$ cat config.mk
export PLATFORM = asap7
export DESIGN_NAME = pulse_meter
export DESIGN_NICKNAME = d
export VERILOG_FILES = /design/src/rtl/pulse_meter_pkg.sv /design/src/rtl/sync_edge_det.sv /design/src/rtl/pulse_meter.sv
export SDC_FILE = /design/constraint.sdc
export NUM_CORES = 1
export LEC_CHECK = 0
export ABC_CLOCK_PERIOD_IN_PS = 502
export BUFFER_PORTS_ARGS = -buffer_cell BUFx2_ASAP7_75t_R
export CAP_MARGIN = 25
export CORE_MARGIN = 1
export CORE_UTILIZATION = 45
export CORNER = WC
export CTS_BUF_LIST = BUFx4_ASAP7_75t_R BUFx8_ASAP7_75t_R
export DETAILED_ROUTE_END_ITERATION = 7
export PLACE_DENSITY = 0.66
export SLEW_MARGIN = 30
export SYNTH_ARGS = -nofsm -noshare
export SYNTH_HDL_FRONTEND = slang
export SYNTH_SLANG_ARGS = --single-unit
$ cat constraint.sdc
# times in ps, capacitances in fF
create_clock -name clock -period 502 [get_ports clock]
set_input_delay 25.1 -clock clock [delete_from_list [all_inputs] [get_ports clock]]
set_output_delay 25.1 -clock clock [all_outputs]
set_load 5 [all_outputs]
$ cat src/rtl/pulse_meter_pkg.sv
`default_nettype none
// ============================================================================
//  Module      : pulse_meter_pkg
//  Description : Shared definitions for the pulse meter: FSM state encoding
//                and default widths for the counters and input synchronizer.
//  Revision    : 1.0  initial release
// ============================================================================
package pulse_meter_pkg;

    // Default counter width (width/period/count registers).
    localparam int c_DEF_CNT_W       = 8;
    // Default synchronizer depth for the asynchronous pulse input.
    localparam int c_DEF_SYNC_STAGES = 2;

    // Measurement FSM states.
    typedef enum logic [1:0] {
        IDLE = 2'd0,    // waiting for the first rise; counters held at 0
        HIGH = 2'd1,    // inside the high phase of a pulse
        LOW  = 2'd2     // inside the low phase, waiting for the next rise
    } pm_state_t;

endpackage : pulse_meter_pkg
`default_nettype wire

$ cat src/rtl/sync_edge_det.sv
`default_nettype none
// ============================================================================
//  Module      : sync_edge_det
//  Description : Multi-stage synchronizer for an asynchronous input, followed
//                by a one-cycle history register for edge detection.
//  Ports       : clk      - sampling clock
//                rst_n    - asynchronous active-low reset (all flops to 0)
//                i_async  - asynchronous input
//                o_sync   - synchronized level (last synchronizer stage)
//                o_rise   - one-cycle pulse on a synchronized 0->1 transition
//                o_fall   - one-cycle pulse on a synchronized 1->0 transition
//  Revision    : 1.0  initial release
// ============================================================================
module sync_edge_det #(
    parameter int STAGES = 2            // 2 or more
) (
    input  logic clk,
    input  logic rst_n,
    input  logic i_async,
    output logic o_sync,
    output logic o_rise,
    output logic o_fall
);

    logic [STAGES-1:0] r_sync;
    logic              r_prev;

    always_ff @(posedge clk or negedge rst_n) begin
        if (!rst_n) begin
            r_sync <= '0;
            r_prev <= 1'b0;
        end else begin
            r_sync <= {r_sync[STAGES-2:0], i_async};
            r_prev <= r_sync[STAGES-1];
        end
    end

    assign o_sync = r_sync[STAGES-1];
    assign o_rise = o_sync & ~r_prev;
    assign o_fall = ~o_sync & r_prev;

endmodule : sync_edge_det
`default_nettype wire

$ cat src/rtl/pulse_meter.sv
`default_nettype none
// ============================================================================
//  Module      : pulse_meter
//  Description : Measures an asynchronous pulse train. For every complete
//                pulse (rise -> fall -> rise) it reports the high time and the
//                rise-to-rise period in clock cycles with a one-cycle strobe,
//                keeps a saturating count of reports and a sticky overflow
//                flag for saturated measurements.
//  Ports       : clock        - measurement clock
//                reset_n      - asynchronous active-low reset
//                pulse_in     - asynchronous pulse train under measurement
//                clear        - synchronous clear of count/overflow, FSM->IDLE
//                width        - high time of the last complete pulse
//                period       - rise-to-rise time of the last complete pulse
//                meas_valid   - one-cycle strobe, width/period updated
//                pulse_count  - number of completed measurements (saturating)
//                overflow     - sticky, a width/period counter saturated
//  Revision    : 1.0  initial release
// ============================================================================
module pulse_meter
    import pulse_meter_pkg::*;
#(
    parameter int CNT_W       = c_DEF_CNT_W,
    parameter int SYNC_STAGES = c_DEF_SYNC_STAGES
) (
    input  logic             clock,
    input  logic             reset_n,
    input  logic             pulse_in,
    input  logic             clear,
    output logic [CNT_W-1:0] width,
    output logic [CNT_W-1:0] period,
    output logic             meas_valid,
    output logic [CNT_W-1:0] pulse_count,
    output logic             overflow
);

    localparam logic [CNT_W-1:0] c_CNT_MAX = {CNT_W{1'b1}};
    localparam logic [CNT_W-1:0] c_CNT_ONE = {{(CNT_W-1){1'b0}}, 1'b1};

    logic w_s;
    logic w_rise;
    logic w_fall;

    pm_state_t        r_state, w_state_nxt;
    logic [CNT_W-1:0] r_wcnt,  w_wcnt_nxt;
    logic [CNT_W-1:0] r_pcnt,  w_pcnt_nxt;
    logic             r_ovf_cur, w_ovf_cur_nxt;
    logic             w_report;

    logic [CNT_W-1:0] r_width;
    logic [CNT_W-1:0] r_period;
    logic             r_valid;
    logic [CNT_W-1:0] r_count;
    logic             r_overflow;

    sync_edge_det #(
        .STAGES (SYNC_STAGES)
    ) u_sync (
        .clk     (clock),
        .rst_n   (reset_n),
        .i_async (pulse_in),
        .o_sync  (w_s),
        .o_rise  (w_rise),
        .o_fall  (w_fall)
    );

    // ------------------------------------------------------------------
    // FSM state and measurement counters
    // ------------------------------------------------------------------
    always_ff @(posedge clock or negedge reset_n) begin
        if (!reset_n) begin
            r_state   <= IDLE;
            r_wcnt    <= '0;
            r_pcnt    <= '0;
            r_ovf_cur <= 1'b0;
        end else begin
            r_state   <= w_state_nxt;
            r_wcnt    <= w_wcnt_nxt;
            r_pcnt    <= w_pcnt_nxt;
            r_ovf_cur <= w_ovf_cur_nxt;
        end
    end

    always_comb begin
        w_state_nxt   = r_state;
        w_wcnt_nxt    = r_wcnt;
        w_pcnt_nxt    = r_pcnt;
        w_ovf_cur_nxt = r_ovf_cur;
        w_report      = 1'b0;

        if (clear) begin
            // clear wins over a rise detected in the same cycle
            w_state_nxt   = IDLE;
            w_wcnt_nxt    = '0;
            w_pcnt_nxt    = '0;
            w_ovf_cur_nxt = 1'b0;
        end else begin
            case (r_state)
                IDLE: begin
                    w_wcnt_nxt    = '0;
                    w_pcnt_nxt    = '0;
                    w_ovf_cur_nxt = 1'b0;
                    // Only a rise starts a measurement, so a partial first
                    // pulse is never reported.
                    if (w_rise) begin
                        w_state_nxt = HIGH;
                        w_wcnt_nxt  = c_CNT_ONE;
                        w_pcnt_nxt  = c_CNT_ONE;
                    end
                end

                HIGH: begin
                    if (w_fall) begin
                        w_state_nxt = LOW;
                        if (r_pcnt == c_CNT_MAX) w_ovf_cur_nxt = 1'b1;
                        else                     w_pcnt_nxt    = r_pcnt + c_CNT_ONE;
                    end else if (w_s) begin
                        if (r_wcnt == c_CNT_MAX) w_ovf_cur_nxt = 1'b1;
                        else                     w_wcnt_nxt    = r_wcnt + c_CNT_ONE;
                        if (r_pcnt == c_CNT_MAX) w_ovf_cur_nxt = 1'b1;
                        else                     w_pcnt_nxt    = r_pcnt + c_CNT_ONE;
                    end
                end

                LOW: begin
                    if (w_rise) begin
                        // The rise closes this pulse and opens the next one.
                        w_report      = 1'b1;
                        w_state_nxt   = HIGH;
                        w_wcnt_nxt    = c_CNT_ONE;
                        w_pcnt_nxt    = c_CNT_ONE;
                        w_ovf_cur_nxt = 1'b0;
                    end else begin
                        if (r_pcnt == c_CNT_MAX) w_ovf_cur_nxt = 1'b1;
                        else                     w_pcnt_nxt    = r_pcnt + c_CNT_ONE;
                    end
                end

                default: begin
                    w_state_nxt   = IDLE;
                    w_wcnt_nxt    = '0;
                    w_pcnt_nxt    = '0;
                    w_ovf_cur_nxt = 1'b0;
                end
            endcase
        end
    end

    // ------------------------------------------------------------------
    // Reported results, count and sticky overflow
    // ------------------------------------------------------------------
    always_ff @(posedge clock or negedge reset_n) begin
        if (!reset_n) begin
            r_width    <= '0;
            r_period   <= '0;
            r_valid    <= 1'b0;
            r_count    <= '0;
            r_overflow <= 1'b0;
        end else begin
            r_valid <= w_report;
            if (clear) begin
                // width/period intentionally keep their last values
                r_count    <= '0;
                r_overflow <= 1'b0;
            end else if (w_report) begin
                r_width    <= r_wcnt;
                r_period   <= r_pcnt;
                r_overflow <= r_overflow | r_ovf_cur;
                if (r_count != c_CNT_MAX) r_count <= r_count + c_CNT_ONE;
            end
        end
    end

    assign width       = r_width;
    assign period      = r_period;
    assign meas_valid  = r_valid;
    assign pulse_count = r_count;
    assign overflow    = r_overflow;

endmodule : pulse_meter
`default_nettype wire

After elaboration in Yosys (flattened, before gate mapping):

Cells that the tools add are included.

* register bits: 48
* latch bits: 0
* RAM bits: 0
* memory bits (read-only): 0
* output and inout bits: 26
* logic and storage cells: 75
* memories: 0

* $add $sub $neg: 3
* multipliers: 0
* divide/modulo/power cells: 0
* $lt $le $gt $ge: 0
* equality and inequality tests: 13
* shift-type cells: 0
* mux-type cells: 33
* bitwise logic cells: 6
* reductions and logical operators: 9

Operators with widths (number)
* 8-bit two-way mux: 13
* 8-bit one-hot mux with 3 select lines: 2
* 8-bit by 1-bit adder with 8-bit output (second input constant): 3
* 8-bit == test (second input constant): 2
* 1-bit two-way mux: 13
* 3-bit by 2-bit inequality test with 1-bit output (second input constant): 3
* 8-bit inequality test (second input constant): 1
* 2-bit AND reduction: 4
* 2-bit two-way mux: 3
* 3-bit inequality test (second input constant): 2
* 5-bit by 4-bit inequality test with 1-bit output (second input constant): 1
* 4-bit by 2-bit inequality test with 1-bit output (second input constant): 1
* 2-bit one-hot mux with 2 select lines: 1
* 4-bit AND reduction: 1
* 2-bit nonzero test: 2
* 3-bit by 1-bit inequality test with 1-bit output (second input constant): 1
* 1-bit NOT: 3
* 1-bit bitwise AND: 2
* 2-bit by 1-bit == test with 1-bit output (second input constant): 1
* 2-bit == test (second input constant): 1
* 2-bit zero test: 1
* 1-bit one-hot mux with 2 select lines: 1
* 2-bit OR reduction: 1
* 1-bit bitwise OR: 1

Depth between registers and ports, before layout:

Gate-level depths: netlist of run 1.

* depth in word-level cells: 7
* mapped depth: 8
* gate-level depth less buffers: 5

By module:

Synthesis of run 1 repeated with hierarchy kept, for this count alone.

* cells, all modules: 265
* area, all modules: 38.404 µm²

By module, submodules not included
* pulse_meter: times used 1, cells an instance 257, area an instance 36.858 µm²
* sync_edge_det: times used 1, cells an instance 8, area an instance 1.545 µm²

Worst setup path before layout of run 1:

OpenSTA, ideal clock, no wires.

* path type: register to register
* start point: register r_state[0]
* end point: register r_count[6], in the netlist pulse_count[6]
* library setup time: 10.9 ps
* arrival: 461.7 ps
* slack: 29.3 ps
* stages on the path, launching flop included: 7
* path buffers: 1
* cell sequence: DFFASRHQNx1 > INVx1 > OR5x1 > OR5x1 > OR4x1 > AO32x1 > BUFx3

* cells in the longest elaborated chain, start to end: 5

Ends and longest elaborated chain
* start: declaration: RTL line pulse_meter.sv:44 `pm_state_t r_state, w_state_nxt;`
* start signal: assignment: RTL line pulse_meter.sv:77 `r_state <= w_state_nxt;`
* 2-bit == test: RTL line pulse_meter.sv:98 `case (r_state)`
* 1-bit two-way mux: RTL line pulse_meter.sv:98
* 1-bit two-way mux: RTL line pulse_meter.sv:91 `if (clear) begin`
* 2-bit nonzero test (no source line)
* 2-bit AND reduction (no source line)
* end signal: assignment: RTL line pulse_meter.sv:169 `if (r_count != c_CNT_MAX) r_count <= r_count + c_CNT_ONE;`
* end: declaration: RTL line pulse_meter.sv:53 `logic [CNT_W-1:0] r_count;`

Every way passes these cells.
A chain may end at the register's enable or synchronous reset.

Worst setup path in the final report of run 1:

* start point: register u_sync.r_prev
* end point: register r_count[6], in the netlist pulse_count[6]

* cells in the longest elaborated chain, start to end: 7

Ends and longest elaborated chain
* start: declaration: RTL line sync_edge_det.sv:26 `logic r_prev;`
* start signal: assignment: RTL line sync_edge_det.sv:34 `r_prev <= r_sync[STAGES-1];`
* 1-bit NOT: RTL line sync_edge_det.sv:39 `assign o_rise = o_sync & ~r_prev;`
* 1-bit bitwise AND: RTL line sync_edge_det.sv:39
* 1-bit two-way mux: RTL line pulse_meter.sv:126 `if (w_rise) begin`
* 1-bit two-way mux: RTL line pulse_meter.sv:98
* 1-bit two-way mux: RTL line pulse_meter.sv:91
* 2-bit nonzero test (no source line)
* 2-bit AND reduction (no source line)

Every way passes these cells.

==> impl_metrics.py, run 1 <==
metrics = {
    "finish": {
        "drive_above_1_share_pct": 29.4,
        "area_growth_syn_to_layout_pct": 20.2,
        "fin_util_pct": 56.4,
        "nets": 347,
        "diodes": 0,
    },
    "clock_network": {
        "clk_pin_slew_ps": 42,
        "numCtsBuffers": 5,
        "clock_sinks": 48,
        "cts.htree.levels": 2,
        "cts_resized": 0,
        "cts_tree": "built",
        "clk_path_buf_depth": 2,
        "clock_latency_ps": 84,
        "cts_root_buffer": "BUFx4",
    },
    "sta": {
        "setup_viol": 0,
        "worst_slack_ps": 45.0,
        "timing.final.crit_period_ps": 457,
        "grt_setup_unrepaired": "no",
        "finalHoldViolCount": 0,
        "finClkSkew_ps": 6.22,
        "relSlewSlack_pct": 57.8,
        "period_share_pct": 91.0,
        "fin_setup_tns_ps": 0,
        "max_freq_mhz": 2190,
        "worstMarginPinSlew_ps": 135,
        "slew_viol_final": 0,
    },
    "worst_setup_path": {
        "reg2reg_depth": 5,
        "r2r-start": "u_sync.r_prev",
        "path_max_fanout": 6,
        "critPathKind": "reg -> reg",
        "rrSetupSlack_ps": 45,
        "worstSetupStartpointType": "flip-flop",
        "cp.arrival_ps": 537,
        "end_kind": "flip-flop",
        "r2r_end": "pulse_count[6]",
        "required_ps": 582,
    },
    "grt": {
        "grt_max_degree": 20,
        "grt_first_pass_wirelength_um": 1010,
        "grt_util_m4_pct": 1.96,
        "grt_usage_pct": 6.37,
        "grt.overflow.total": 0,
        "m2_usage_pct": 14.6,
        "grt_use_m3_pct": 12.8,
        "busiest_layer": "M2",
        "grt_pass1_vias": 2213,
    },
    "place": {
        "gp_routability_congestion": 0.522,
        "dp_worst_setup_slack_ps": 51.8,
        "dp_hpwl_um": 447,
        "portBuffers": 29,
    },
    "power": {
        "power_uw": 163,
        "leakagePower_nw": 427,
        "vdd.ir_drop.worst_mv": 1.13,
        "p_per_area_mw_per_mm2": 3780,
    },
    "synthesis": {
        "synth.most_common_cell": "DFFASRHQNx1",
        "synth_compound_area_share_pct": 20.2,
        "synth.distinct_cells": 26,
        "async_flop_share_pct": 100,
        "synth-main-ff-cell": "DFFASRHQNx1",
        "yosysWarnings": 1,
        "netlist_top_cells_count": "DFFASRHQNx1 (48), INVx1 (46), OA21x2 (31)",
        "synth_fa_ha_area_share_pct": 0,
        "synth-seq-cells": 48,
        "yosysTopAreaCell": "DFFASRHQNx1",
        "synth_xor_area_share_pct": 0.447,
        "syn_avg_cell_area_um2": 0.140,
        "synth_top_area_share_pct": 50.7,
        "ys_seq_area_share_pct": 50.7,
        "syn_area_um2": 35.9,
        "yosys-top-cells-area": "DFFASRHQNx1 (51%), OA21x2 (8.8%), INVx1 (5.6%)",
        "synth_simple_gate_area_share_pct": 19.8,
        "netlist_instances": 256,
        "synth_comb_area_leader": "compound AO/OA/AOI/OAI gates",
    },
    "routing": {
        "drc": 0,
        "drt-initial-drc-count": 61,
        "drt_first_pass_iters": 3,
        "drt_wl_total_um": 604,
        "vias_per_cell": 6.08,
        "drtAntennaViolNets": 0,
        "routedWlPerCell_um": 1.48,
        "vias": 2480,
    },
    "floorplan": {
        "num_rows": 32,
        "fp.dieH_um": 10.9,
        "ios": 30,
        "core_um2": 76.5,
        "die_w_um": 10.9,
        "die_area_um2": 119,
        "start_util_pct": 46.9,
    },
    "min_path": {
        "worstHoldPathType": "in -> reg",
        "min_to": "u_sync.r_sync[0]",
        "hold_depth": 4,
        "hold_start": "pulse_in",
    },
    "run": {
        "drv_cap": 0,
    },
    "run_status": {
        "status": "finished clean",
    },
}
worst max-delay path by stage:
stage / startpoint / end
detailed placement: u_sync.r_prev / pulse_count[6]
floorplan: r_state[0] / pulse_count[6]
CTS: u_sync.r_prev / pulse_count[6]
global placement: r_state[0] / pulse_count[6]
finish: u_sync.r_prev / pulse_count[6]
global route: u_sync.r_prev / pulse_count[6]
routing by layer:
metal,vias up,wire [µm]
M6,0,0
M5,0,16
M3,105,307
M2,1383,244
M1,971,-
M4,21,36
M7,-,0
critical path: stages, from the launching register on:
cell and delay (ps):
DFFASRHQNx1 96, INVx1 36, OR5x1 106, OR5x1 97, OR4x1 67, AO32x1 49
cells in the final DEF, fill, tap and decap left out:
cell type,instances
OR2x2,4
AO21x1,11
TIEHIx1,48
OA211x2,4
AND4x1,1
DFFASRHQNx1,48
OAI22x1,1
AO32x1,2
INVx4,2
AO221x1,1
OA21x2,31
AND2x2,4
BUFx3,1
AND5x1,2
INVx1,45
AO22x1,2
OR4x1,7
OAI21x1,12
BUFx8,1
BUFx6f,1
INVx2,1
NOR2x1,9
OR3x1,14
AND3x1,10
BUFx4,5
AOI21x1,4
OR5x1,4
XNOR2x2,1
BUFx2,46
NOR3x1,1
NAND2x1,21
cell type report:
type / instances / area (µm²)
sequential: 48 / 18.2
clock inverter: 2 / 0.175
clock buffer: 6 / 0.685
timing repair buffer: 48 / 3.59
fill: 452 / 33.4
tie: 48 / 2.10
multi-input combinational: 146 / 14.5
inverter: 46 / 2.03
tap: 64 / 1.87
per-stage QoR:
step,std cells,cell area [µm²],hold slack [ps]
finish,408,43.1,13.1
global route,408,43.1,12.4
CTS,408,43.1,13.0
detailed placement,391,41.6,32.0
global placement,391,41.6,31.9
floorplan,303,38.0,-3.15
kinds of logic after synthesis:
| family | count (synthesis) |
|---|---|
| and+or+nand+nor | 77 |
| other | 1 |
| buffers and inverters | 61 |
| xor gates and xnor gates | 1 |
| DFF | 48 |
| AOI/OAI and AO/OA | 68 |
sequential cells by signal (all words and copies together), names as in the netlist:
register / cells
period: 8
pulse_count: 8
r_pcnt: 8
r_wcnt: 8
width: 8
r_state: 2
u_sync.r_sync: 2
meas_valid: 1
overflow: 1
r_ovf_cur: 1
u_sync.r_prev: 1
where the power goes:
part           switching, mW  total [mW]  internal (mW)
combinational         0.0256      0.0417         0.0157
clock                 0.0296      0.0506         0.0210
sequential           0.00245      0.0710         0.0685
repair_timing:
item	4_1_cts	5_1_grt
setup buffers	0	0
endpoints found under the hold margin	34	0
hold buffers	9	0
setup endpoints to repair	0	0
(Power assumes the default switching activity.)
==> run 2, diff against run 1 <==
--- a/config.mk
+++ b/config.mk
@@ -5,7 +5,7 @@
 export SDC_FILE = /design/constraint.sdc
 export NUM_CORES = 1
 export LEC_CHECK = 0
-export ABC_CLOCK_PERIOD_IN_PS = 502
+export ABC_CLOCK_PERIOD_IN_PS = 490
 export BUFFER_PORTS_ARGS = -buffer_cell BUFx2_ASAP7_75t_R
 export CAP_MARGIN = 25
 export CORE_MARGIN = 1
==> constraint.sdc (replaced) <==
# times in ps, capacitances in fF
create_clock -name clock -period 490 [get_ports clock]
set_input_delay 24.5 -clock clock [delete_from_list [all_inputs] [get_ports clock]]
set_output_delay 24.5 -clock clock [all_outputs]
set_load 5 [all_outputs]
==> impl_metrics.py, run 2 (same netlist as run 1, synthesis figures left out) <==
metrics = {
    "run": {
        "drv_cap": 0,
    },
    "routing": {
        "route.m3.wl_um": 280,
        "drt-m2-wl_um": 257,
        "vias_per_cell": 6.04,
        "m4WireLength_um": 30,
        "routedWlPerCell_um": 1.41,
        "drt_first_pass_iters": 2,
        "drt-initial-drc-count": 85,
        "drc": 0,
        "drtAntennaViolNets": 0,
        "vias": 2494,
        "drt_wl_total_um": 582,
    },
    "grt": {
        "grt_util_m4_pct": 1.69,
        "grt_pass1_vias": 2141,
        "grt_use_m3_pct": 11.6,
        "m2_usage_pct": 14.8,
        "grt_usage_pct": 6.05,
        "grt.overflow.total": 0,
        "grt_max_degree": 34,
        "busiest_layer": "M2",
        "grt_first_pass_wirelength_um": 965,
    },
    "worst_setup_path": {
        "path_max_fanout": 6,
        "end_kind": "flip-flop",
        "required_ps": 567,
        "cp.arrival_ps": 530,
        "critPathKind": "reg -> reg",
        "worstSetupStartpointType": "flip-flop",
    },
    "sta": {
        "hold_ws_ps": 11.5,
        "finClkSkew_ps": 6.39,
        "worstMarginPinSlew_ps": 174,
        "slew_viol_final": 0,
        "finalHoldViolCount": 0,
        "relSlewSlack_pct": 45.7,
        "timing.final.crit_period_ps": 453,
        "grt_setup_unrepaired": "no",
        "period_share_pct": 92.5,
        "setup_viol": 0,
        "max_freq_mhz": 2210,
        "fin_setup_tns_ps": 0,
    },
    "floorplan": {
        "fp.dieH_um": 10.9,
        "core_um2": 76.5,
        "start_util_pct": 46.9,
        "die_w_um": 10.9,
        "die_area_um2": 119,
        "num_rows": 32,
        "ios": 30,
    },
    "place": {
        "dp_hpwl_um": 432,
        "portBuffers": 29,
        "gp_routability_congestion": 0.539,
        "dp.cells": 397,
    },
    "clock_network": {
        "postCtsSetupBuffers": 0,
        "numCtsBuffers": 5,
        "cts_resized": 0,
        "cts_tree": "built",
        "clk_pin_slew_ps": 44,
        "clock_sinks": 48,
        "cts.htree.levels": 2,
        "clock_latency_ps": 84,
        "clk_path_buf_depth": 2,
        "cts_root_buffer": "BUFx4",
    },
    "finish": {
        "diodes": 0,
        "layout_commonest_cell": "BUFx2",
        "nFillCells": 470,
        "nets": 352,
        "area_growth_syn_to_layout_pct": 21.2,
        "final_cells": 413,
        "drive_above_1_share_pct": 30.4,
        "layout_common_cells": "BUFx2 (51), DFFASRHQNx1 (48), TIEHIx1 (48)",
    },
    "power": {
        "vdd.ir_drop.worst_mv": 1.42,
        "leakagePower_nw": 434,
        "p_per_area_mw_per_mm2": 3830,
    },
    "min_path": {
        "worstHoldPathType": "in -> async",
    },
    "run_status": {
        "status": "finished clean",
    },
}
[run 2: final cells by class]
cell class	instances	area, µm²	area share, %
flip-flops and latches	48	18.2	41.8
multi-input cells	146	14.5	33.3
repair buffers	53	3.95	9.08
tie cells	48	2.10	4.83
inverters	46	2.03	4.66
well taps	64	1.87	4.29
clock buffers	6	0.685	1.58
clock inverters	2	0.175	0.402
[run 2: critical path: stages, from the launching register on]
cell	delay, ps
DFFASRHQNx1	95
INVx1	35
OR5x1	106
OR5x1	98
OR4x1	67
AO32x1	48
[run 2: metrics by stage]
step / power (mW) / instance area (µm²) / setup slack (ps) / utilization, %
after floorplan: 0.106 / 38.0 / 17.3 / -
after global placement: 0.117 / 42.1 / 51.3 / 55.0
after detailed placement: 0.117 / 42.1 / 44.5 / 55.0
after CTS: 0.168 / 43.5 / 38.3 / 56.9
after global routing: 0.172 / 43.5 / 23.7 / 56.9
final: 0.167 / 43.5 / 36.9 / 56.9
[run 2: power by group]
group / switching [mW] / leakage, nW / internal [mW]
clock: 0.0295 / 14.4 / 0.0215
sequential: 0.00211 / 100 / 0.0702
combinational: 0.0267 / 320 / 0.0163
[run 2: timing repair]
item	in CTS	in global routing
setup endpoints to repair	0	0
hold buffers	8	0
endpoints found under the hold margin	32	0
[run 2: routing by layer]
layer  vias up  part of all wire (%)
M7           -                     0
M6           0                     0
M5           0                   2.2
M4          20                   5.2
M3          89                    48
M2        1404                    44
M1         981                     -
[run 2: worst paths after layout]
path	cells past startpoint	slack, ps	endpoint	from
worst max-delay path	5	37	pulse_count[6]	u_sync.r_prev
worst min-delay path	4	11	period[2]	reset_n
worst max register to register	5	37	pulse_count[6]	u_sync.r_prev
worst min register to register	1	68	u_sync.r_sync[1]	u_sync.r_sync[0]
max in group asynchronous	4	404	r_wcnt[5]	reset_n
min in group clock	4	15	u_sync.r_sync[0]	pulse_in
==> run 3, diff against run 2 <==
--- a/config.mk
+++ b/config.mk
@@ -13,8 +13,7 @@
 export CORNER = WC
 export CTS_BUF_LIST = BUFx4_ASAP7_75t_R BUFx8_ASAP7_75t_R
 export DETAILED_ROUTE_END_ITERATION = 7
-export PLACE_DENSITY = 0.66
-export SLEW_MARGIN = 30
+export PLACE_DENSITY = 0.74
 export SYNTH_ARGS = -nofsm -noshare
 export SYNTH_HDL_FRONTEND = slang
 export SYNTH_SLANG_ARGS = --single-unit
==> impl_metrics.py, run 3 (same netlist as run 1, synthesis figures left out) <==
metrics = {
    "sta": {
        "slew_viol_final": 0,
        "finalHoldViolCount": 0,
        "timing.final.crit_period_ps": 458,
        "period_share_pct": 93.5,
        "max_freq_mhz": 2180,
        "finClkSkew_ps": 5.99,
        "relSlewSlack_pct": 56.4,
        "grt_setup_unrepaired": "no",
        "setup_viol": 0,
        "worst_slack_ps": 31.8,
        "fin_setup_tns_ps": 0,
        "worstMarginPinSlew_ps": 140,
    },
    "clock_network": {
        "cts_root_buffer": "BUFx4",
        "cts_resized": 0,
        "cts.htree.levels": 2,
        "numCtsBuffers": 5,
        "clock_latency_ps": 84,
        "clock_sinks": 48,
        "cts_tree": "built",
        "clk_path_buf_depth": 2,
        "clk_pin_slew_ps": 42,
    },
    "routing": {
        "vias_per_cell": 6.03,
        "vias": 2479,
        "drtAntennaViolNets": 0,
        "drt_first_pass_iters": 4,
        "routedWlPerCell_um": 1.42,
        "drc": 0,
        "drt-initial-drc-count": 64,
        "drt_wl_total_um": 585,
    },
    "worst_setup_path": {
        "path_max_fanout": 6,
        "required_ps": 569,
        "r2r-start": "u_sync.r_prev",
        "rrSetupSlack_ps": 32,
        "worstSetupStartpointType": "flip-flop",
        "reg2reg_depth": 5,
        "critPathLaunch": "u_sync.r_prev",
        "critPathKind": "reg -> reg",
        "end_kind": "flip-flop",
        "r2r_end": "pulse_count[6]",
        "cp.arrival_ps": 537,
    },
    "floorplan": {
        "num_rows": 32,
        "core_um2": 76.5,
        "die_area_um2": 119,
        "fp.dieH_um": 10.9,
        "start_util_pct": 46.9,
        "die_w_um": 10.9,
        "ios": 30,
    },
    "power": {
        "swShare_pct": 35.2,
        "clkPwrFrac_pct": 30.8,
        "vdd.ir_drop.worst_mv": 1.11,
        "power_uw": 167,
        "p_comb_share_pct": 25.9,
        "p_int_uw": 108,
        "p_per_area_mw_per_mm2": 3850,
        "leakagePower_nw": 431,
        "power_frac_seq_pct": 43.3,
        "p_switching_uw": 58.8,
    },
    "finish": {
        "final_area_um2": 43.4,
        "layout_common_cells": "BUFx2 (49), DFFASRHQNx1 (48), TIEHIx1 (48)",
        "nFillCells": 429,
        "diodes": 0,
        "register_area_um2": 18.2,
        "drive_above_1_share_pct": 30.0,
        "multi_input_area_um2": 14.5,
        "nets": 350,
        "fin_util_pct": 56.7,
        "layout_commonest_cell": "BUFx2",
        "area_growth_syn_to_layout_pct": 20.8,
    },
    "grt": {
        "grt_max_degree": 28,
        "grt_pass1_vias": 2338,
        "grt_usage_pct": 6.28,
        "grt.overflow.total": 0,
        "grt_first_pass_wirelength_um": 1020,
    },
    "min_path": {
        "worstHoldPathType": "in -> reg",
        "hold_depth": 4,
        "hold_start": "pulse_in",
        "min_to": "u_sync.r_sync[0]",
    },
    "place": {
        "dp_worst_setup_slack_ps": 39.5,
        "gp_routability_congestion": 0.535,
        "place_area_um2": 41.9,
        "dp_hpwl_um": 445,
        "portBuffers": 29,
    },
    "run_status": {
        "status": "finished clean",
    },
    "run": {
        "drv_cap": 0,
    },
}
[run 3: cell types whose count changed in the layout (fill, tap and decap cells not counted), sizes merged]
cell / before / now
BUF: 59 / 57
[run 3: critical path: stages, from the launching register on]
cell and delay (ps):
DFFASRHQNx1 97, INVx1 35, OR5x1 107, OR5x1 98, OR4x1 67, AO32x1 49
[run 3: repair_timing]
| item | in CTS | in global routing |
|---|---|---|
| setup endpoints to repair | 0 | 0 |
| hold endpoints to repair | 26 | 0 |
| hold buffers | 8 | 0 |
| setup buffers | 0 | 0 |
[run 3: metal layers]
metal / part of all wire (%) / global-route usage (%) / up-vias / wire length, µm
M4: 8.9 / 1.63 / 17 / 52
M5: 2.1 / 1.79 / 0 / 12
M3: 51 / 12.8 / 118 / 296
M7: 0 / 0 / - / 0
M1: - / - / 977 / -
M2: 38 / 14.4 / 1367 / 224
M6: 0 / 0 / 0 / 0
[run 3: how the worst max path moves through the flow]
stage               slack, ps              to
floorplan                  17  pulse_count[6]
global placement           52  pulse_count[6]
detailed placement         39  pulse_count[6]
CTS                        35  pulse_count[6]
global route               19  pulse_count[6]
finish                     32  pulse_count[6]
[run 3: power by group through the flow]
| stage | combinational, mW | clock [mW] | sequential, mW |
|---|---|---|---|
| 6_report | 0.0434 | 0.0514 | 0.0724 |
| 5_1_grt | 0.0458 | 0.0543 | 0.0727 |
| 4_1_cts | 0.0438 | 0.0521 | 0.0724 |
| 3_5_place_dp | 0.0429 | 0 | 0.0744 |
| 3_3_place_gp | 0.0425 | 0 | 0.0743 |
| 2_1_floorplan | 0.0314 | 0 | 0.0745 |
[run 3: metrics by stage]
| stage | hold slack, ps | cells |
|---|---|---|
| after global routing | 11.3 | 411 |
| after CTS | 11.9 | 411 |
| after global placement | 31.4 | 395 |
| final | 13.6 | 411 |
| after floorplan | -3.75 | 303 |
| after detailed placement | 31.4 | 395 |
[run 3: layout make-up]
cell class | count | share of cell area, %
Sequential cell | 48 | 42.0
Multi-Input combinational cell | 146 | 33.5
Timing Repair Buffer | 51 | 8.78
Tie cell | 48 | 4.84
Inverter | 46 | 4.67
Tap cell | 64 | 4.30
Clock buffer | 6 | 1.58
Clock inverter | 2 | 0.403
